==> src/rtl/muldiv_unit.sv <==
// muldiv_unit: iterative 32x32 multiply / divide unit with HI/LO result registers.
//
// Ports
//   clk     : clock, all state updates on the rising edge
//   rst     : synchronous active-high reset (priority over every other input)
//   A, B    : operands (multiplicand/dividend, multiplier/divisor)
//   MDctrl  : operation select (op_mult, op_multu, op_div, op_divu)
//   start   : begin an operation (accepted only while idle)
//   hi_we   : direct write of HI from wdata (idle only)
//   lo_we   : direct write of LO from wdata (idle only)
//   wdata   : data for the direct writes
//   busy    : operation in progress (32 cycles)
//   done    : one-cycle pulse in the first idle cycle after an operation
//   HI, LO  : product {HI,LO}, or remainder (HI) and quotient (LO)
//
// Both operations work on operand magnitudes in a shared 64-bit work
// register: the multiply shifts right with a conditional add into the upper
// half, and the restoring divide shifts the {remainder, quotient} pair left,
// producing one quotient bit per cycle. Signs are restored at completion.

module muldiv_unit #(
    parameter logic [1:0] op_mult  = 2'b00,
    parameter logic [1:0] op_multu = 2'b01,
    parameter logic [1:0] op_div   = 2'b10,
    parameter logic [1:0] op_divu  = 2'b11
) (
    input  logic        clk,
    input  logic        rst,
    input  logic [31:0] A,
    input  logic [31:0] B,
    input  logic [1:0]  MDctrl,
    input  logic        start,
    input  logic        hi_we,
    input  logic        lo_we,
    input  logic [31:0] wdata,
    output logic        busy,
    output logic        done,
    output logic [31:0] HI,
    output logic [31:0] LO
);

    typedef enum logic [0:0] {
        IDLE = 1'b0,
        RUN  = 1'b1
    } state_t;

    state_t      state_r;
    state_t      state_nxt_s;

    logic [4:0]  cnt_r;
    logic [63:0] work_r;
    logic [31:0] opnd_r;
    logic [31:0] a_r;
    logic        is_div_r;
    logic        neg_q_r;
    logic        neg_a_r;
    logic        b_zero_r;
    logic        busy_r;
    logic        done_r;
    logic [31:0] hi_r;
    logic [31:0] lo_r;

    logic        accept_s;
    logic        run_s;
    logic        finish_s;
    logic        signed_op_s;
    logic        is_div_s;
    logic        sa_s;
    logic        sb_s;
    logic [31:0] mag_a_s;
    logic [31:0] mag_b_s;
    logic [32:0] mul_sum_s;
    logic [63:0] mul_next_s;
    logic [32:0] div_shift_s;
    logic [32:0] div_diff_s;
    logic [63:0] div_next_s;
    logic [63:0] step_s;
    logic [63:0] prod_neg_s;
    logic [31:0] res_hi_s;
    logic [31:0] res_lo_s;

    assign busy = busy_r;
    assign done = done_r;
    assign HI   = hi_r;
    assign LO   = lo_r;

    // State register.
    always_ff @(posedge clk) begin
        if (rst) begin
            state_r <= IDLE;
        end else begin
            state_r <= state_nxt_s;
        end
    end

    // Next-state logic: IDLE -> RUN on start, RUN -> IDLE on the last iteration.
    always_comb begin
        state_nxt_s = state_r;
        case (state_r)
            IDLE: begin
                if (start) begin
                    state_nxt_s = RUN;
                end else begin
                    state_nxt_s = IDLE;
                end
            end
            RUN: begin
                if (cnt_r == 5'd31) begin
                    state_nxt_s = IDLE;
                end else begin
                    state_nxt_s = RUN;
                end
            end
            default: state_nxt_s = IDLE;
        endcase
    end

    // Output/control decode from the current state.
    always_comb begin
        accept_s = 1'b0;
        run_s    = 1'b0;
        finish_s = 1'b0;
        case (state_r)
            IDLE: begin
                accept_s = start;
            end
            RUN: begin
                run_s    = 1'b1;
                finish_s = (cnt_r == 5'd31);
            end
            default: begin
                accept_s = 1'b0;
            end
        endcase
    end

    // Registered busy/done; done marks the completion edge for one cycle.
    always_ff @(posedge clk) begin
        if (rst) begin
            busy_r <= 1'b0;
            done_r <= 1'b0;
        end else begin
            busy_r <= (state_nxt_s == RUN);
            done_r <= finish_s;
        end
    end

    // Operand decode at acceptance: signedness and magnitudes.
    always_comb begin
        signed_op_s = (MDctrl == op_mult) || (MDctrl == op_div);
        is_div_s    = (MDctrl == op_div) || (MDctrl == op_divu);
        sa_s        = signed_op_s & A[31];
        sb_s        = signed_op_s & B[31];
        if (sa_s) begin
            mag_a_s = 32'd0 - A;
        end else begin
            mag_a_s = A;
        end
        if (sb_s) begin
            mag_b_s = 32'd0 - B;
        end else begin
            mag_b_s = B;
        end
    end

    // One iteration of the selected algorithm on the work register.
    always_comb begin
        // Multiply: add multiplicand into the upper half when the LSB is set, shift right.
        mul_sum_s  = {1'b0, work_r[63:32]} + (work_r[0] ? {1'b0, opnd_r} : 33'd0);
        mul_next_s = {mul_sum_s, work_r[31:1]};
        // Divide: shift {rem, quo} left; keep the difference when it does not borrow.
        div_shift_s = {work_r[63:32], work_r[31]};
        div_diff_s  = div_shift_s - {1'b0, opnd_r};
        if (div_diff_s[32]) begin
            div_next_s = {div_shift_s[31:0], work_r[30:0], 1'b0};
        end else begin
            div_next_s = {div_diff_s[31:0], work_r[30:0], 1'b1};
        end
        if (is_div_r) begin
            step_s = div_next_s;
        end else begin
            step_s = mul_next_s;
        end
    end

    // Sign correction and special cases applied to the final iteration.
    always_comb begin
        prod_neg_s = 64'd0 - step_s;
        res_hi_s   = step_s[63:32];
        res_lo_s   = step_s[31:0];
        if (is_div_r) begin
            if (b_zero_r) begin
                res_hi_s = a_r;
                res_lo_s = 32'hFFFF_FFFF;
            end else begin
                // Quotient takes A^B sign, remainder takes the dividend sign.
                // 80000000 / -1 yields magnitude 80000000 with positive sign,
                // which already reads back as 80000000.
                res_lo_s = neg_q_r ? (32'd0 - step_s[31:0])  : step_s[31:0];
                res_hi_s = neg_a_r ? (32'd0 - step_s[63:32]) : step_s[63:32];
            end
        end else begin
            if (neg_q_r) begin
                res_hi_s = prod_neg_s[63:32];
                res_lo_s = prod_neg_s[31:0];
            end else begin
                res_hi_s = step_s[63:32];
                res_lo_s = step_s[31:0];
            end
        end
    end

    // Datapath: latch operands on acceptance, iterate while running.
    always_ff @(posedge clk) begin
        if (rst) begin
            cnt_r    <= 5'd0;
            work_r   <= 64'd0;
            opnd_r   <= 32'd0;
            a_r      <= 32'd0;
            is_div_r <= 1'b0;
            neg_q_r  <= 1'b0;
            neg_a_r  <= 1'b0;
            b_zero_r <= 1'b0;
        end else if (accept_s) begin
            cnt_r    <= 5'd0;
            a_r      <= A;
            is_div_r <= is_div_s;
            neg_q_r  <= sa_s ^ sb_s;
            neg_a_r  <= sa_s;
            b_zero_r <= (B == 32'd0);
            if (is_div_s) begin
                work_r <= {32'd0, mag_a_s};
                opnd_r <= mag_b_s;
            end else begin
                work_r <= {32'd0, mag_b_s};
                opnd_r <= mag_a_s;
            end
        end else if (run_s) begin
            cnt_r  <= cnt_r + 5'd1;
            work_r <= step_s;
        end
    end

    // HI/LO: result at completion, otherwise direct writes while idle.
    always_ff @(posedge clk) begin
        if (rst) begin
            hi_r <= 32'd0;
            lo_r <= 32'd0;
        end else if (finish_s) begin
            hi_r <= res_hi_s;
            lo_r <= res_lo_s;
        end else if (state_r == IDLE) begin
            if (hi_we) begin
                hi_r <= wdata;
            end
            if (lo_we) begin
                lo_r <= wdata;
            end
        end
    end

endmodule

==> config.mk <==
export PLATFORM = asap7
export DESIGN_NAME = muldiv_unit
export DESIGN_NICKNAME = d
export VERILOG_FILES = /design/src/rtl/muldiv_unit.sv
export SDC_FILE = /design/constraint.sdc
export NUM_CORES = 1
export LEC_CHECK = 0
export ABC_AREA = 1
export BUFFER_PORTS_ARGS = -buffer_cell BUFx2_ASAP7_75t_R
export CAP_MARGIN = 20
export CORE_MARGIN = 1.2
export CORE_UTILIZATION = 35
export CORNER = WC
export CTS_CLUSTER_DIAMETER = 25
export CTS_CLUSTER_SIZE = 20
export DETAILED_ROUTE_END_ITERATION = 8
export HOLD_SLACK_MARGIN = 2.0
export PLACE_DENSITY = 0.63
export SYNTH_ARGS = -nofsm -noshare
export SYNTH_HDL_FRONTEND = slang
export SYNTH_SLANG_ARGS = --single-unit
==> constraint.sdc <==
# times in ps, capacitances in fF
create_clock -name clk -period 2080 [get_ports clk]
set_clock_uncertainty 5 [all_clocks]
set_input_delay 312 -clock clk [delete_from_list [all_inputs] [get_ports clk]]
set_output_delay 312 -clock clk [all_outputs]
set_load 1 [all_outputs]
Yosys cells after proc, flatten, opt, wreduce, memory -nomap -nowiden

Index checks and enable logic that the tools add are counted.

Register bits after elaboration: 203
Input bits: 103
Output and inout port bits: 66
Logic and storage cells: 67

Add/subtract/negate cells: 8
Equal/unequal tests: 4
Mux-type cells: 29
Bitwise operators: 4
Reduce and logical (&&, ||, !) cells: 10

Operator list:

| cell                  | number |
|---|---|
| $mux 32               | 19 |
| $mux 64               | 4 |
| $sub 1x32->32 const A | 4 |
| $sub 1x64->64 const A | 1 |
| $add 32x32->33        | 1 |
| $sub 33x32->33        | 1 |
| $logic_not 32->1      | 1 |
| $reduce_bool 2->1     | 3 |
| $add 5x1->5 const B   | 1 |
| $eq 5x5->1 const B    | 1 |
| $mux 1                | 5 |
| $eq 2x2->1 const B    | 2 |
| $reduce_and 2->1      | 2 |
| $and 1x1->1           | 2 |
| $logic_not 2->1       | 1 |
| $logic_or 1x1->1      | 2 |
| $ne 2x1->1 const B    | 1 |
| $pmux 1 s2            | 1 |
| $reduce_or 2->1       | 1 |
| $not 1->1             | 1 |
| $xor 1x1->1           | 1 |

Longest topological paths before layout

Gate-level depths: netlist (run 1).

Depth after elaboration: 8
Depth in mapped cells: 26
Gate-level depth less buffers: 26

Worst setup path before layout (run 1)

Ideal clock, no wire load.

Kind: input to register
Start point: input A[3]
End point: register opnd_r[25]
Library setup time: 28.3 ps
Arrival: 909.7 ps
Data required time: 2046.7 ps
Slack: 1137.0 ps
Stages: 14
Path through: OR4x1 > OR2x2 > OR3x1 > OR3x1 > NOR2x1 > AND2x2 > AND3x1 > AND3x1 > AO21x1 > OAI21x1 > AND2x2 > NOR2x1 > AO21x1 > OA21x2

Word-level cells in the longest chain between the ends: 3

Ends and longest elaborated chain:

| element              | RTL line | text |
|---|---|---|
| from (decl)          | 29       | `input logic [31:0] A,` |
| $sub 1x32->32        | 155      | `mag_a_s = 32'd0 - A;` |
| $mux 32              | 154      | `if (sa_s) begin` |
| $mux 32              | 231      | `if (is_div_s) begin` |
| to (signal assigned) | 233      | `opnd_r <= mag_b_s;` |
| to (signal assigned) | 236      | `opnd_r <= mag_a_s;` |
| to (decl)            | 52       | `logic [31:0] opnd_r;` |

Every way passes these cells.
A chain may end at the register's enable or synchronous reset.

Worst setup path in the final report (run 1)

Start point: register opnd_r[0]
End point: register hi_r[28], in the netlist HI[28]

Word-level cells in the longest chain between the ends: 8

Ends and longest elaborated chain:

| element                                          | RTL line | text |
|---|---|---|
| $sub 33x32->33 / $mux 32 (equally long branches) | 173, 169 |  |
| $mux 64 / $add 32x32->33 (equally long branches) | 174, 169 |  |
| $mux 64 *                                        | 179      | `if (is_div_r) begin` |
| $sub 1x32->32                                    | 200      | `res_hi_s = neg_a_r ? (32'd0 - step_s[63:32]) : step_s[63:32];` |
| $mux 32                                          | 200      |  |
| $mux 32                                          | 192      | `if (b_zero_r) begin` |
| $mux 32 *                                        | 191      | `if (is_div_r) begin` |
| $mux 32 *                                        | 249      | `end else if (finish_s) begin` |
| to (signal assigned)                             | 250      | `hi_r <= res_hi_s;` |
| to (signal assigned)                             | 254      | `hi_r <= wdata;` |
| to (decl)                                        | 60       | `logic [31:0] hi_r;` |

Every way passes the cells marked *; elsewhere a longest branch is shown, timed or not.

==> metrics.txt, run 1 <==
# TYPE chip_impl_metric gauge
chip_impl_metric{name="pin_count",unit=""} 169
chip_impl_metric{name="antenna_violating_nets_post_route",unit=""} 0
chip_impl_metric{name="post_synth_inst_count",unit=""} 3335
chip_impl_metric{name="postCtsResizedCells",unit=""} 0
chip_impl_metric{name="vdd_ir_drop_max",unit="mV"} 0.520
chip_impl_metric{name="post-route-drc-count",unit=""} 0
chip_impl_metric{name="cts_buffers",unit=""} 14
chip_impl_metric{name="clock_power_share",unit=""} 0.212
chip_impl_metric{name="maxCapViolCount",unit=""} 0
chip_impl_metric{name="drt-vias-per-instance",unit=""} 8.08
chip_impl_info{name="worstHoldPathType",value="reg2reg"} 1
chip_impl_metric{name="crit_arrival",unit="ps"} 1233
chip_impl_info{name="critical-path-top-cell-by-count",value="AOI21x1_ASAP7_75t_R"} 1
chip_impl_info{name="timing_worst_setup_path_type",value="reg2reg"} 1
chip_impl_metric{name="nets",unit=""} 3474
chip_impl_metric{name="die_x",unit="um"} 34.3
chip_impl_metric{name="power.share.combinational",unit=""} 0.486
chip_impl_metric{name="fin_crit_sh",unit=""} 0.552
chip_impl_metric{name="number_of_buffers_between_clock_root_and_the_deepest_sink",unit=""} 3
chip_impl_info{name="worst_setup_path_end_kind",value="register"} 1
chip_impl_metric{name="cts_hold_repair.buffers",unit=""} 0
chip_impl_metric{name="first_pass_grt_wire_length",unit="um"} 16300
chip_impl_metric{name="syn_area",unit="sq um"} 356
chip_impl_metric{name="worst_skew_pair.late_latency",unit="ps"} 125
chip_impl_metric{name="clk_pin_slew",unit="ps"} 24
chip_impl_metric{name="total_power",unit="mW"} 0.354
chip_impl_metric{name="switchingPower",unit="mW"} 0.145
chip_impl_metric{name="start_util",unit=""} 0.354
chip_impl_metric{name="largest_net_degree_at_the_start_of_global_routing",unit=""} 83
chip_impl_info{name="synth_largest_area_cell",value="DFFHQNx1_ASAP7_75t_R"} 1
chip_impl_metric{name="internal_power",unit="mW"} 0.204
chip_impl_metric{name="final-seq-area",unit="sq um"} 59.3
chip_impl_metric{name="numPortBuffers",unit=""} 168
chip_impl_metric{name="hold_violations",unit=""} 0
chip_impl_metric{name="synthesis.nets",unit=""} 3440
chip_impl_metric{name="place_hpwl",unit="um"} 9500
chip_impl_info{name="synthTopCellsByArea",value="DFFHQNx1_ASAP7_75t_R, AOI21x1_ASAP7_75t_R, NAND2x1_ASAP7_75t_R"} 1
chip_impl_metric{name="finalSetupViolations",unit=""} 0
chip_impl_info{name="critPathTopFamily",value="simple AND/OR/NAND/NOR gates"} 1
chip_impl_metric{name="cts_num_sinks",unit=""} 203
chip_impl_metric{name="design.die.area",unit="sq um"} 1180
chip_impl_info{name="layout.cells.most_common_list",value="INVx1_ASAP7_75t_R, NAND2x1_ASAP7_75t_R, NOR2x1_ASAP7_75t_R"} 1
chip_impl_metric{name="die_height",unit="um"} 34.3
chip_impl_metric{name="setup_tns",unit="ps"} 0
chip_impl_metric{name="global_route.overflow_total",unit=""} 0
chip_impl_info{name="mostFrequentLayoutCell",value="INVx1_ASAP7_75t_R"} 1
chip_impl_info{name="crit_path_start_kind",value="register"} 1
chip_impl_metric{name="n_fill_cell",unit=""} 5142
chip_impl_metric{name="first_iter_violations",unit=""} 451
chip_impl_metric{name="cp.buffers_inverters",unit=""} 5
chip_impl_info{name="cts_tree",value="done"} 1
chip_impl_metric{name="slew_violations",unit=""} 0
chip_impl_metric{name="core",unit="sq um"} 1010
chip_impl_metric{name="power.switching_fraction",unit=""} 0.410
chip_impl_metric{name="synth_largest_type_area_fraction",unit=""} 0.166
chip_impl_metric{name="avgRoutedWirePerCell",unit="um"} 3.14
chip_impl_metric{name="p_per_area",unit="nW/um^2"} 955
chip_impl_metric{name="gp_congestion",unit=""} 0.654
chip_impl_metric{name="required_time_of_the_critical_path",unit="ps"} 2165
chip_impl_metric{name="rows",unit=""} 117
chip_impl_metric{name="postCtsSetupRepairBufs",unit=""} 0
chip_impl_metric{name="totalWireLength",unit="um"} 11500
chip_impl_metric{name="period_needed",unit="ps"} 1148
chip_impl_metric{name="timing_worst_slew_pin_value",unit="ps"} 301
chip_impl_metric{name="post-route-util",unit=""} 0.368
chip_impl_metric{name="synth.distinct_cells",unit=""} 48
chip_impl_metric{name="ys_seq_elements",unit=""} 203
chip_impl_metric{name="max_clock_freq",unit="GHz"} 0.871
chip_impl_metric{name="async_flop_share",unit=""} 0
chip_impl_metric{name="insertedDiodeCount",unit=""} 0
chip_impl_metric{name="gr-usage-all-layers",unit=""} 0.113
chip_impl_info{name="synth-main-ff-cell",value="DFFHQNx1_ASAP7_75t_R"} 1
chip_impl_metric{name="multiInputGateArea",unit="sq um"} 261
chip_impl_info{name="status",value="finished clean"} 1
chip_impl_info{name="critical-path-slowest-cell",value="NAND2x2_ASAP7_75t_R"} 1
chip_impl_metric{name="slew-limit-headroom",unit=""} 0.0595
chip_impl_metric{name="synth-seq-area-share",unit=""} 0.166
chip_impl_metric{name="syn_to_final_growth",unit="%"} 3.94
chip_impl_metric{name="timing.critical_path.fanout_max",unit=""} 25
chip_impl_info{name="rsz0062_at_grt",value="no"} 1
chip_impl_metric{name="detailroute.via_count",unit=""} 29600
chip_impl_metric{name="drtPass1Iterations",unit=""} 6
chip_impl_metric{name="ys.warnings.count",unit=""} 1
chip_impl_info{name="clock-root-buffer",value="BUFx8_ASAP7_75t_R"} 1
chip_impl_metric{name="seqPwrFrac",unit=""} 0.302
chip_impl_metric{name="htreeDepth",unit=""} 1
chip_impl_metric{name="worst_path_largest_cell_delay",unit="ps"} 136
chip_impl_metric{name="grt_pass1_vias",unit=""} 25000
chip_impl_metric{name="leakagePower",unit="nW"} 4660
chip_impl_metric{name="post_route_cells_drive_above_1_share",unit=""} 0.243
chip_impl_metric{name="avgSynthCellArea",unit="sq um"} 0.107
[worst register-to-register path: stages (launching register included)]
cell and delay, ps:
DFFHQNx1_ASAP7_75t_R 96, INVx1_ASAP7_75t_R 34, NAND2x1_ASAP7_75t_R 32, INVx1_ASAP7_75t_R 26, FAx1_ASAP7_75t_R 54, INVx1_ASAP7_75t_R 39
NOR2x1_ASAP7_75t_R 25, OAI21x1_ASAP7_75t_R 21, NOR2x1_ASAP7_75t_R 23, OAI21x1_ASAP7_75t_R 20, AOI21x1_ASAP7_75t_R 27, OAI21x1_ASAP7_75t_R 48
NAND2x2_ASAP7_75t_R 137, BUFx2_ASAP7_75t_R 134, OA21x2_ASAP7_75t_R 69, AOI21x1_ASAP7_75t_R 34, INVx3_ASAP7_75t_R 35, NOR2x1_ASAP7_75t_R 35
NAND2x2_ASAP7_75t_R 41, NOR2x1_ASAP7_75t_R 27, NAND2x1_ASAP7_75t_R 30, AND2x2_ASAP7_75t_R 44, AOI21x1_ASAP7_75t_R 18, AOI21x1_ASAP7_75t_R 26
AOI21x1_ASAP7_75t_R 22, OAI21x1_ASAP7_75t_R 19
[power by group through the flow]
| stage | logic, mW | clock network, mW | registers (mW) |
|---|---|---|---|
| after floorplan | 0.146 | 0 | 0.107 |
| after global placement | 0.169 | 0 | 0.110 |
| after detailed placement | 0.170 | 0 | 0.110 |
| after CTS | 0.170 | 0.0743 | 0.107 |
| after global routing | 0.178 | 0.0771 | 0.107 |
| final | 0.172 | 0.0749 | 0.107 |
[sequential cells by signal, summed over array words and instances (netlist names)]
signal,cells
work_r,64
cnt_r,5
a_r,32
busy,1
neg_a_r,1
is_div_r,1
b_zero_r,1
LO,32
neg_q_r,1
HI,32
opnd_r,32
done,1
[metrics by stage]
stage	hold slack [ps]	cell area [sq um]	setup slack (ps)	instances
final	74.8	371	932	3670
after floorplan	69.1	356	1137	3335
after global routing	77.4	371	894	3670
after global placement	72.6	365	972	3645
after CTS	74.4	370	946	3669
after detailed placement	74.3	365	951	3645
[per-layer routing]
layer / up-vias / GRT usage / wire length [um]
M5: 2 / 0.0194 / 340
M4: 227 / 0.0378 / 1460
M2: 16400 / 0.267 / 4310
M7: - / 0 / 0
M6: 0 / 0 / 0
M1: 10900 / - / -
M3: 2082 / 0.225 / 5430
[layout make-up]
cell class | instances | area share
clock buffers | 23 | 0.0134
flip-flops and latches | 203 | 0.160
repair buffers | 195 | 0.0401
well taps | 293 | 0.0231
multi-input cells | 2469 | 0.704
clock inverters | 1 | 0.00110
inverters | 486 | 0.0585
[cells in the mapped netlist (all sizes together), types with 7 or more instances]
cell	number
AND3	109
INV	486
XOR2	139
OAI22	18
AOI21	284
NOR3	18
OA211	15
NAND3	43
BUF	177
AO32	7
OAI21	211
AO21	331
AOI221	15
OR2	13
NOR2	351
NAND2	389
OR3	48
OA21	136
DFFHQN	203
AO22	65
AND4	14
AND2	195
XNOR2	40
[cells by family (layout without fill, tap and decap cells)]
kind of cell / Yosys count / in the layout / synth area share
xor gates and xnor gates: 179 / 179 / 0.0808
AOI/OAI and AO/OA: 1099 / 1099 / 0.337
DFF: 203 / 203 / 0.166
adders and majority gates: 5 / 5 / 0.00225
buffers and inverters: 663 / 705 / 0.102
and+or+nand+nor: 1186 / 1186 / 0.312
[final timing paths]
check                           slack, ps  cells after the start       from       to
worst max register to register        932                     25  opnd_r[0]   HI[28]
worst min-delay path                   75                      1    a_r[20]  a_r[20]
worst min register to register         75                      1    a_r[20]  a_r[20]
worst max-delay path                  932                     25  opnd_r[0]   HI[28]
(Power assumes the default switching activity.)
==> run 2: changes to the inputs <==
ABC_AREA = 0   (was 1)
clock period = 1189 ps   (was 2080 ps; I/O delays follow)
==> run 2 against run 1 <==
Design area is 8.7% lower. Synthesized area down 8.4%. Via count shrank 8.4%. Clock power increased by 72%. Clock-buffer cell count is the same. Sequential cell count is the same. Critical path depth decreased by 6. Critical path type unchanged.
==> metrics.txt, run 2 <==
# TYPE chip_impl_metric gauge
chip_impl_info{name="status",value="finished clean"} 1
chip_impl_metric{name="ys_seq_elements",unit=""} 203
chip_impl_info{name="timing_worst_setup_path_type",value="reg2reg"} 1
chip_impl_metric{name="seqPwrFrac",unit=""} 0.321
chip_impl_metric{name="insertedDiodeCount",unit=""} 0
chip_impl_metric{name="async_flop_share",unit=""} 0
chip_impl_metric{name="grt_pass1_vias",unit=""} 22500
chip_impl_metric{name="largest_net_degree_at_the_start_of_global_routing",unit=""} 72
chip_impl_metric{name="leakagePower",unit="nW"} 4170
chip_impl_metric{name="number_of_buffers_between_clock_root_and_the_deepest_sink",unit=""} 3
chip_impl_metric{name="totalWireLength",unit="um"} 10300
chip_impl_metric{name="postCtsSetupRepairBufs",unit=""} 0
chip_impl_metric{name="worst_path_largest_cell_delay",unit="ps"} 81
chip_impl_metric{name="required_time_of_the_critical_path",unit="ps"} 1272
chip_impl_metric{name="design.die.area",unit="sq um"} 1080
chip_impl_info{name="layout.cells.most_common_list",value="BUFx2_ASAP7_75t_R, AND2x2_ASAP7_75t_R, AO21x1_ASAP7_75t_R"} 1
chip_impl_metric{name="vdd_ir_drop_max",unit="mV"} 0.904
chip_impl_metric{name="avgRoutedWirePerCell",unit="um"} 3.38
chip_impl_metric{name="largest_register_ffs",unit=""} 64
chip_impl_metric{name="power.switching_fraction",unit=""} 0.365
chip_impl_metric{name="gp_congestion",unit=""} 0.636
chip_impl_metric{name="clock_power_share",unit=""} 0.218
chip_impl_metric{name="internal_power",unit="mW"} 0.372
chip_impl_info{name="largest-register",value="work_r"} 1
chip_impl_metric{name="hold_depth",unit=""} 1
chip_impl_info{name="mostFrequentLayoutCell",value="BUFx2_ASAP7_75t_R"} 1
chip_impl_metric{name="slew_violations",unit=""} 0
chip_impl_metric{name="detailed_place.area",unit="sq um"} 333
chip_impl_info{name="critPathTopFamily",value="compound AO/OA/AOI/OAI gates"} 1
chip_impl_metric{name="total_power",unit="mW"} 0.592
chip_impl_metric{name="maxCapViolCount",unit=""} 0
chip_impl_metric{name="crit_arrival",unit="ps"} 1212
chip_impl_metric{name="place_hpwl",unit="um"} 8180
chip_impl_metric{name="gr-usage-all-layers",unit=""} 0.109
chip_impl_metric{name="avgSynthCellArea",unit="sq um"} 0.119
chip_impl_metric{name="m4RoutedLength",unit="um"} 1340
chip_impl_metric{name="detailroute.via_count",unit=""} 27100
chip_impl_metric{name="p_per_area",unit="nW/um^2"} 1750
chip_impl_metric{name="die_height",unit="um"} 32.9
chip_impl_metric{name="ys.warnings.count",unit=""} 1
chip_impl_metric{name="pin_count",unit=""} 169
chip_impl_metric{name="dpl.cell_count",unit=""} 3019
chip_impl_info{name="worstHoldPathType",value="reg2reg"} 1
chip_impl_info{name="crit-reg2reg-launch",value="opnd_r[0]"} 1
chip_impl_metric{name="power.share.combinational",unit=""} 0.461
chip_impl_metric{name="fin_crit_sh",unit=""} 0.949
chip_impl_metric{name="syn_area",unit="sq um"} 326
chip_impl_metric{name="post_layout_nonfiller_instances",unit=""} 3043
chip_impl_info{name="crit_path_start_kind",value="register"} 1
chip_impl_metric{name="slew-limit-headroom",unit=""} 0.178
chip_impl_metric{name="core",unit="sq um"} 921
chip_impl_metric{name="first_pass_grt_wire_length",unit="um"} 14500
chip_impl_metric{name="stdcell_area",unit="sq um"} 338
chip_impl_info{name="worst_setup_path_end_kind",value="register"} 1
chip_impl_metric{name="cts_buffers",unit=""} 14
chip_impl_info{name="crit-reg2reg-capture",value="HI[23]"} 1
chip_impl_metric{name="nets",unit=""} 2859
chip_impl_metric{name="drtPass1Iterations",unit=""} 6
chip_impl_metric{name="post-route-drc-count",unit=""} 0
chip_impl_metric{name="cp.buffers_inverters",unit=""} 3
chip_impl_metric{name="m3_wirelength",unit="um"} 4650
chip_impl_metric{name="reg2reg_depth",unit=""} 19
chip_impl_metric{name="first_iter_violations",unit=""} 710
chip_impl_info{name="synthTopCellsByArea",value="DFFHQNx1_ASAP7_75t_R, XNOR2x2_ASAP7_75t_R, AND2x2_ASAP7_75t_R"} 1
chip_impl_metric{name="worst_slack_setup_final",unit="ps"} 60.5
chip_impl_metric{name="htreeDepth",unit=""} 1
chip_impl_metric{name="synthesis.nets",unit=""} 2858
chip_impl_metric{name="timing.critical_path.fanout_max",unit=""} 24
chip_impl_info{name="timing.hold.worst.start",value="work_r[4]"} 1
chip_impl_metric{name="synth-seq-area-share",unit=""} 0.181
chip_impl_metric{name="numPortBuffers",unit=""} 168
chip_impl_metric{name="antenna_violating_nets_post_route",unit=""} 0
chip_impl_metric{name="reg2reg_setup_slack",unit="ps"} 60
chip_impl_info{name="rsz0062_at_grt",value="no"} 1
chip_impl_metric{name="drt-vias-per-instance",unit=""} 8.92
chip_impl_metric{name="cts_num_sinks",unit=""} 203
chip_impl_metric{name="hold_violations",unit=""} 0
chip_impl_metric{name="start_util",unit=""} 0.354
chip_impl_metric{name="postCtsResizedCells",unit=""} 0
chip_impl_metric{name="die_x",unit="um"} 32.9
chip_impl_metric{name="timing_worst_slew_pin_value",unit="ps"} 263
chip_impl_metric{name="cts_hold_repair.buffers",unit=""} 0
chip_impl_metric{name="clk_pin_slew",unit="ps"} 31
chip_impl_metric{name="global_route.overflow_total",unit=""} 0
chip_impl_metric{name="m2_length",unit="um"} 4060
chip_impl_info{name="critical-path-slowest-cell",value="DFFHQNx1_ASAP7_75t_R"} 1
chip_impl_metric{name="syn_to_final_growth",unit="%"} 3.60
chip_impl_metric{name="setup_tns",unit="ps"} 0
chip_impl_info{name="synth_largest_area_cell",value="DFFHQNx1_ASAP7_75t_R"} 1
chip_impl_metric{name="post_route_cells_drive_above_1_share",unit=""} 0.450
chip_impl_metric{name="rows",unit=""} 112
chip_impl_info{name="critical-path-top-cell-by-count",value="MAJx2_ASAP7_75t_R"} 1
chip_impl_info{name="yosysMostFrequentCell",value="BUFx2_ASAP7_75t_R"} 1
chip_impl_metric{name="post-route-util",unit=""} 0.367
chip_impl_metric{name="detailedPlace.worstSlack",unit="ps"} 76.7
chip_impl_metric{name="post_synth_inst_count",unit=""} 2753
chip_impl_metric{name="switchingPower",unit="mW"} 0.216
chip_impl_info{name="cts_tree",value="done"} 1
chip_impl_metric{name="finalSetupViolations",unit=""} 0
chip_impl_metric{name="period_needed",unit="ps"} 1129
chip_impl_info{name="synth-main-ff-cell",value="DFFHQNx1_ASAP7_75t_R"} 1
chip_impl_metric{name="synth_largest_type_area_fraction",unit=""} 0.181
chip_impl_metric{name="synth.distinct_cells",unit=""} 50
chip_impl_metric{name="max_clock_freq",unit="GHz"} 0.886
chip_impl_info{name="hold_path_end",value="work_r[4]"} 1
chip_impl_info{name="clock-root-buffer",value="BUFx8_ASAP7_75t_R"} 1
chip_impl_info{name="synth_top_cells_by_count",value="BUFx2_ASAP7_75t_R, AND2x2_ASAP7_75t_R, AO21x1_ASAP7_75t_R, XNOR2x2_ASAP7_75t_R, DFFHQNx1_ASAP7_75t_R"} 1
chip_impl_info{name="path_cells",value="INVx1 -> AND2x2 -> FAx1 -> MAJx2 -> MAJx2 -> AOI21x1 -> OA211x2 -> OR3x1 -> BUFx5 -> NAND2x1 -> AOI221x1 -> AOI22x1 -> BUFx2 -> AND5x1 -> AND3x1 -> AO21x1 -> XNOR2x2 -> AO222x2 -> OAI22x1"} 1
chip_impl_metric{name="worst_skew_pair.late_latency",unit="ps"} 123
chip_impl_metric{name="fin_worst_hold_slack",unit="ps"} 76.7
## run 2: changes by cell type after synthesis, sizes merged, moves of 109 or more
cell | before | now
OAI21 | 211 | 47
XNOR2 | 40 | 216
OA211 | 15 | 124
INV | 486 | 182
NAND2 | 389 | 149
NOR2 | 351 | 119
AOI21 | 284 | 45
## run 2: per-layer routing
metal  share of wire  vias to the layer above  global-route usage
M1                 -                     9742                   -
M2              0.39                    15200               0.276
M3              0.45                     2024               0.205
M4              0.13                      172              0.0342
M5             0.022                        2              0.0146
M6          0.000097                        0                   0
M7                 0                        -                   0
## run 2: worst max-delay path by stage
stage / start / endpoint / slack, ps / cells after the start
2_1_floorplan: work_r[0] / HI[12] / 0.3 / 25
3_3_place_gp: B[0] / opnd_r[30] / 81 / 17
3_5_place_dp: B[0] / opnd_r[30] / 77 / 17
4_1_cts: work_r[0] / HI[18] / 85 / 16
5_1_grt: opnd_r[0] / HI[23] / 41 / 19
6_report: opnd_r[0] / HI[23] / 60 / 19
## run 2: power by group through the flow
stage / clock network, mW / logic [mW] / registers [mW]
3_3_place_gp: 0 / 0.268 / 0.195
5_1_grt: 0.134 / 0.282 / 0.191
6_report: 0.129 / 0.273 / 0.190
2_1_floorplan: 0 / 0.236 / 0.186
4_1_cts: 0.129 / 0.269 / 0.190
3_5_place_dp: 0 / 0.269 / 0.195
## run 2: cell type report
type | count | area, sq um
fillers | 4547 | 583
multi-input cells | 2089 | 237
flip-flops and latches | 203 | 59.3
repair buffers | 264 | 19.8
well taps | 281 | 8.19
inverters | 182 | 8.14
clock buffers | 23 | 4.96
clock inverters | 1 | 0.408
## run 2: cell families (layout without fill, tap and decap cells)
logic type,after synthesis,after routing,synth area share
AND/OR/NAND/NOR,881,881,0.248
adder cells (fa/ha/maj),40,40,0.0165
buffers and inverters,461,470,0.0916
XOR/XNOR,273,273,0.134
AO/OA/AOI/OAI,895,895,0.329
flip-flops,203,203,0.181
==> run 3: changes to the inputs <==
CORE_UTILIZATION = 61   (was 35)
PLACE_DENSITY = 0.92   (was 0.63)
SLEW_MARGIN = 10   (was not set)
==> run 3 against run 2 <==
First-iteration DRC count up 32%. Clock-buffer cell count stayed put. Global-route usage up 5.8 points. Utilization is 26 points higher. Die area decreased by 40%. Fmax is 2.0% lower. Sequential share of layout area increased by 0.20 points. Setup slack worse by 23 ps. Sequential power is essentially flat.
==> metrics.txt, run 3 (synthesized netlist as in run 2, its figures left out) <==
# TYPE chip_impl_metric gauge
chip_impl_metric{name="max_clock_freq",unit="GHz"} 0.869
chip_impl_metric{name="totalWireLength",unit="um"} 9490
chip_impl_metric{name="drt-vias-per-instance",unit=""} 9.60
chip_impl_metric{name="place_hpwl",unit="um"} 7410
chip_impl_metric{name="pin_count",unit=""} 169
chip_impl_metric{name="hold_violations",unit=""} 0
chip_impl_metric{name="worst_path_largest_cell_delay",unit="ps"} 82
chip_impl_metric{name="drtPass1Iterations",unit=""} 5
chip_impl_metric{name="core",unit="sq um"} 529
chip_impl_metric{name="post-route-drc-count",unit=""} 0
chip_impl_metric{name="cts_hold_repair.buffers",unit=""} 0
chip_impl_metric{name="seqPwrFrac",unit=""} 0.320
chip_impl_metric{name="clk_pin_slew",unit="ps"} 23
chip_impl_metric{name="htreeDepth",unit=""} 1
chip_impl_metric{name="postCtsSetupRepairBufs",unit=""} 0
chip_impl_info{name="path_cells",value="INVx1 -> AND2x2 -> FAx1 -> MAJx2 -> MAJx2 -> AOI21x1 -> OA211x2 -> OR3x1 -> BUFx3 -> AND4x1 -> OR4x1 -> AND4x1 -> BUFx2 -> AND3x2 -> AND3x2 -> AND3x4 -> AOI211x1 -> OA21x2 -> OR4x1 -> AOI21x1"} 1
chip_impl_metric{name="die_x",unit="um"} 25.5
chip_impl_metric{name="clock_power_share",unit=""} 0.216
chip_impl_metric{name="first_iter_violations",unit=""} 940
chip_impl_info{name="worstHoldPathType",value="reg2reg"} 1
chip_impl_metric{name="m2_length",unit="um"} 2670
chip_impl_info{name="crit_path_start_kind",value="register"} 1
chip_impl_metric{name="power.share.combinational",unit=""} 0.464
chip_impl_metric{name="worst_slack_setup_final",unit="ps"} 37.7
chip_impl_metric{name="total_power",unit="mW"} 0.592
chip_impl_metric{name="required_time_of_the_critical_path",unit="ps"} 1272
chip_impl_metric{name="grt_m4_usage",unit=""} 0.0648
chip_impl_info{name="mostFrequentLayoutCell",value="BUFx2_ASAP7_75t_R"} 1
chip_impl_metric{name="internal_power",unit="mW"} 0.372
chip_impl_metric{name="globalRoutem2Util",unit=""} 0.371
chip_impl_metric{name="multiInputGateArea",unit="sq um"} 237
chip_impl_metric{name="die_height",unit="um"} 25.5
chip_impl_metric{name="slew_violations",unit=""} 0
chip_impl_metric{name="n_fill_cell",unit=""} 2405
chip_impl_metric{name="setup_tns",unit="ps"} 0
chip_impl_metric{name="timing.critical_path.fanout_max",unit=""} 17
chip_impl_metric{name="timing_worst_slew_pin_value",unit="ps"} 295
chip_impl_metric{name="insertedDiodeCount",unit=""} 0
chip_impl_metric{name="first_pass_grt_wire_length",unit="um"} 13800
chip_impl_metric{name="largest_register_ffs",unit=""} 64
chip_impl_metric{name="nets",unit=""} 2850
chip_impl_metric{name="postCtsResizedCells",unit=""} 0
chip_impl_info{name="critical-path-slowest-cell",value="DFFHQNx1_ASAP7_75t_R"} 1
chip_impl_metric{name="detailedPlace.worstSlack",unit="ps"} 69.5
chip_impl_metric{name="worst_skew_pair.late_latency",unit="ps"} 121
chip_impl_metric{name="syn_to_final_growth",unit="%"} 2.42
chip_impl_info{name="cts_tree",value="done"} 1
chip_impl_metric{name="rows",unit=""} 85
chip_impl_metric{name="m4RoutedLength",unit="um"} 1880
chip_impl_metric{name="avgRoutedWirePerCell",unit="um"} 3.25
chip_impl_info{name="timing_worst_setup_path_type",value="reg2reg"} 1
chip_impl_metric{name="final-seq-area",unit="sq um"} 59.3
chip_impl_metric{name="gr-usage-all-layers",unit=""} 0.167
chip_impl_metric{name="start_util",unit=""} 0.617
chip_impl_metric{name="cts_num_sinks",unit=""} 203
chip_impl_info{name="worst_setup_path_end_kind",value="register"} 1
chip_impl_metric{name="fin_crit_sh",unit=""} 0.968
chip_impl_metric{name="largest_net_degree_at_the_start_of_global_routing",unit=""} 77
chip_impl_metric{name="cts_buffers",unit=""} 14
chip_impl_metric{name="leakagePower",unit="nW"} 4160
chip_impl_metric{name="grt_pass1_vias",unit=""} 24100
chip_impl_metric{name="p_per_area",unit="nW/um^2"} 1770
chip_impl_info{name="status",value="finished clean"} 1
chip_impl_metric{name="post_route_cells_drive_above_1_share",unit=""} 0.448
chip_impl_metric{name="maxCapViolCount",unit=""} 0
chip_impl_metric{name="detailroute.via_count",unit=""} 28100
chip_impl_metric{name="finalSetupViolations",unit=""} 0
chip_impl_metric{name="period_needed",unit="ps"} 1151
chip_impl_metric{name="numPortBuffers",unit=""} 168
chip_impl_metric{name="design.die.area",unit="sq um"} 652
chip_impl_metric{name="slew-limit-headroom",unit=""} 0.0775
chip_impl_info{name="busiest_layer",value="M2"} 1
chip_impl_info{name="rsz0062_at_grt",value="no"} 1
chip_impl_metric{name="switchingPower",unit="mW"} 0.215
chip_impl_metric{name="antenna_violating_nets_post_route",unit=""} 0
chip_impl_metric{name="gp_congestion",unit=""} 0.687
chip_impl_metric{name="crit_arrival",unit="ps"} 1235
chip_impl_info{name="largest-register",value="work_r"} 1
chip_impl_metric{name="power.switching_fraction",unit=""} 0.364
chip_impl_metric{name="number_of_buffers_between_clock_root_and_the_deepest_sink",unit=""} 3
chip_impl_metric{name="m3_wirelength",unit="um"} 4460
chip_impl_info{name="timing.hold.worst.start",value="work_r[10]"} 1
chip_impl_info{name="crit_path_start",value="opnd_r[0]"} 1
chip_impl_info{name="crit-reg2reg-launch",value="opnd_r[0]"} 1
chip_impl_metric{name="use_m3",unit=""} 0.333
chip_impl_metric{name="vdd_ir_drop_max",unit="mV"} 1.04
chip_impl_metric{name="global_route.overflow_total",unit=""} 0
chip_impl_info{name="clock-root-buffer",value="BUFx8_ASAP7_75t_R"} 1
chip_impl_info{name="layout.cells.most_common_list",value="BUFx2_ASAP7_75t_R, AND2x2_ASAP7_75t_R, AO21x1_ASAP7_75t_R"} 1
run 3: changes by cell type in the layout (fill, tap and decap cells not counted):
cell               previous run  this run
BUFx2_ASAP7_75t_R           259       245
BUFx3_ASAP7_75t_R             3         9
BUFx4_ASAP7_75t_R             0         1
BUFx5_ASAP7_75t_R             7         5
run 3: worst paths after layout:
kind                      to  slack [ps]  depth (start not counted)
setup reg to reg      HI[27]          38                         20
hold / removal    work_r[10]          76                          1
setup / recovery      HI[27]          38                         20
hold reg to reg   work_r[10]          76                          1
run 3: area by class of cell:
| type | instances | share of cell area |
|---|---|---|
| timing repair buffer | 255 | 0.0574 |
| tap | 170 | 0.0148 |
| clock buffer | 23 | 0.0148 |
| inverter | 182 | 0.0243 |
| sequential | 203 | 0.177 |
| multi-input combinational | 2089 | 0.710 |
| clock inverter | 1 | 0.00122 |
run 3: stage by stage:
step	utilization	instance area, sq um	std cells	hold WS (ps)
floorplan	-	327	2753	71.4
global placement	0.621	329	2897	73.8
detailed placement	0.621	329	2897	74.8
CTS	0.631	334	2921	75.0
global route	0.632	334	2923	77.8
finish	0.632	334	2923	76.0
run 3: power by group through the flow:
stage,logic [mW],clock network [mW],registers (mW)
finish,0.274,0.128,0.189
global route,0.280,0.131,0.190
CTS,0.267,0.127,0.189
detailed placement,0.266,0,0.194
global placement,0.261,0,0.193
floorplan,0.236,0,0.186
run 3: routing by layer:
| layer | part of all wire | vias up |
|---|---|---|
| M3 | 0.47 | 3299 |
| M1 | - | 9725 |
| M6 | 0.0023 | 2 |
| M7 | 0 | - |
| M4 | 0.20 | 439 |
| M2 | 0.28 | 14600 |
| M5 | 0.049 | 30 |
run 3: critical path: cells and delay by family (launching register included):
family | cells | cell delay, ps
buffers and inverters | 3 | 166
AOI/OAI and AO/OA | 5 | 176
and+or+nand+nor | 9 | 537
DFF | 1 | 82
adders and majority gates | 3 | 145
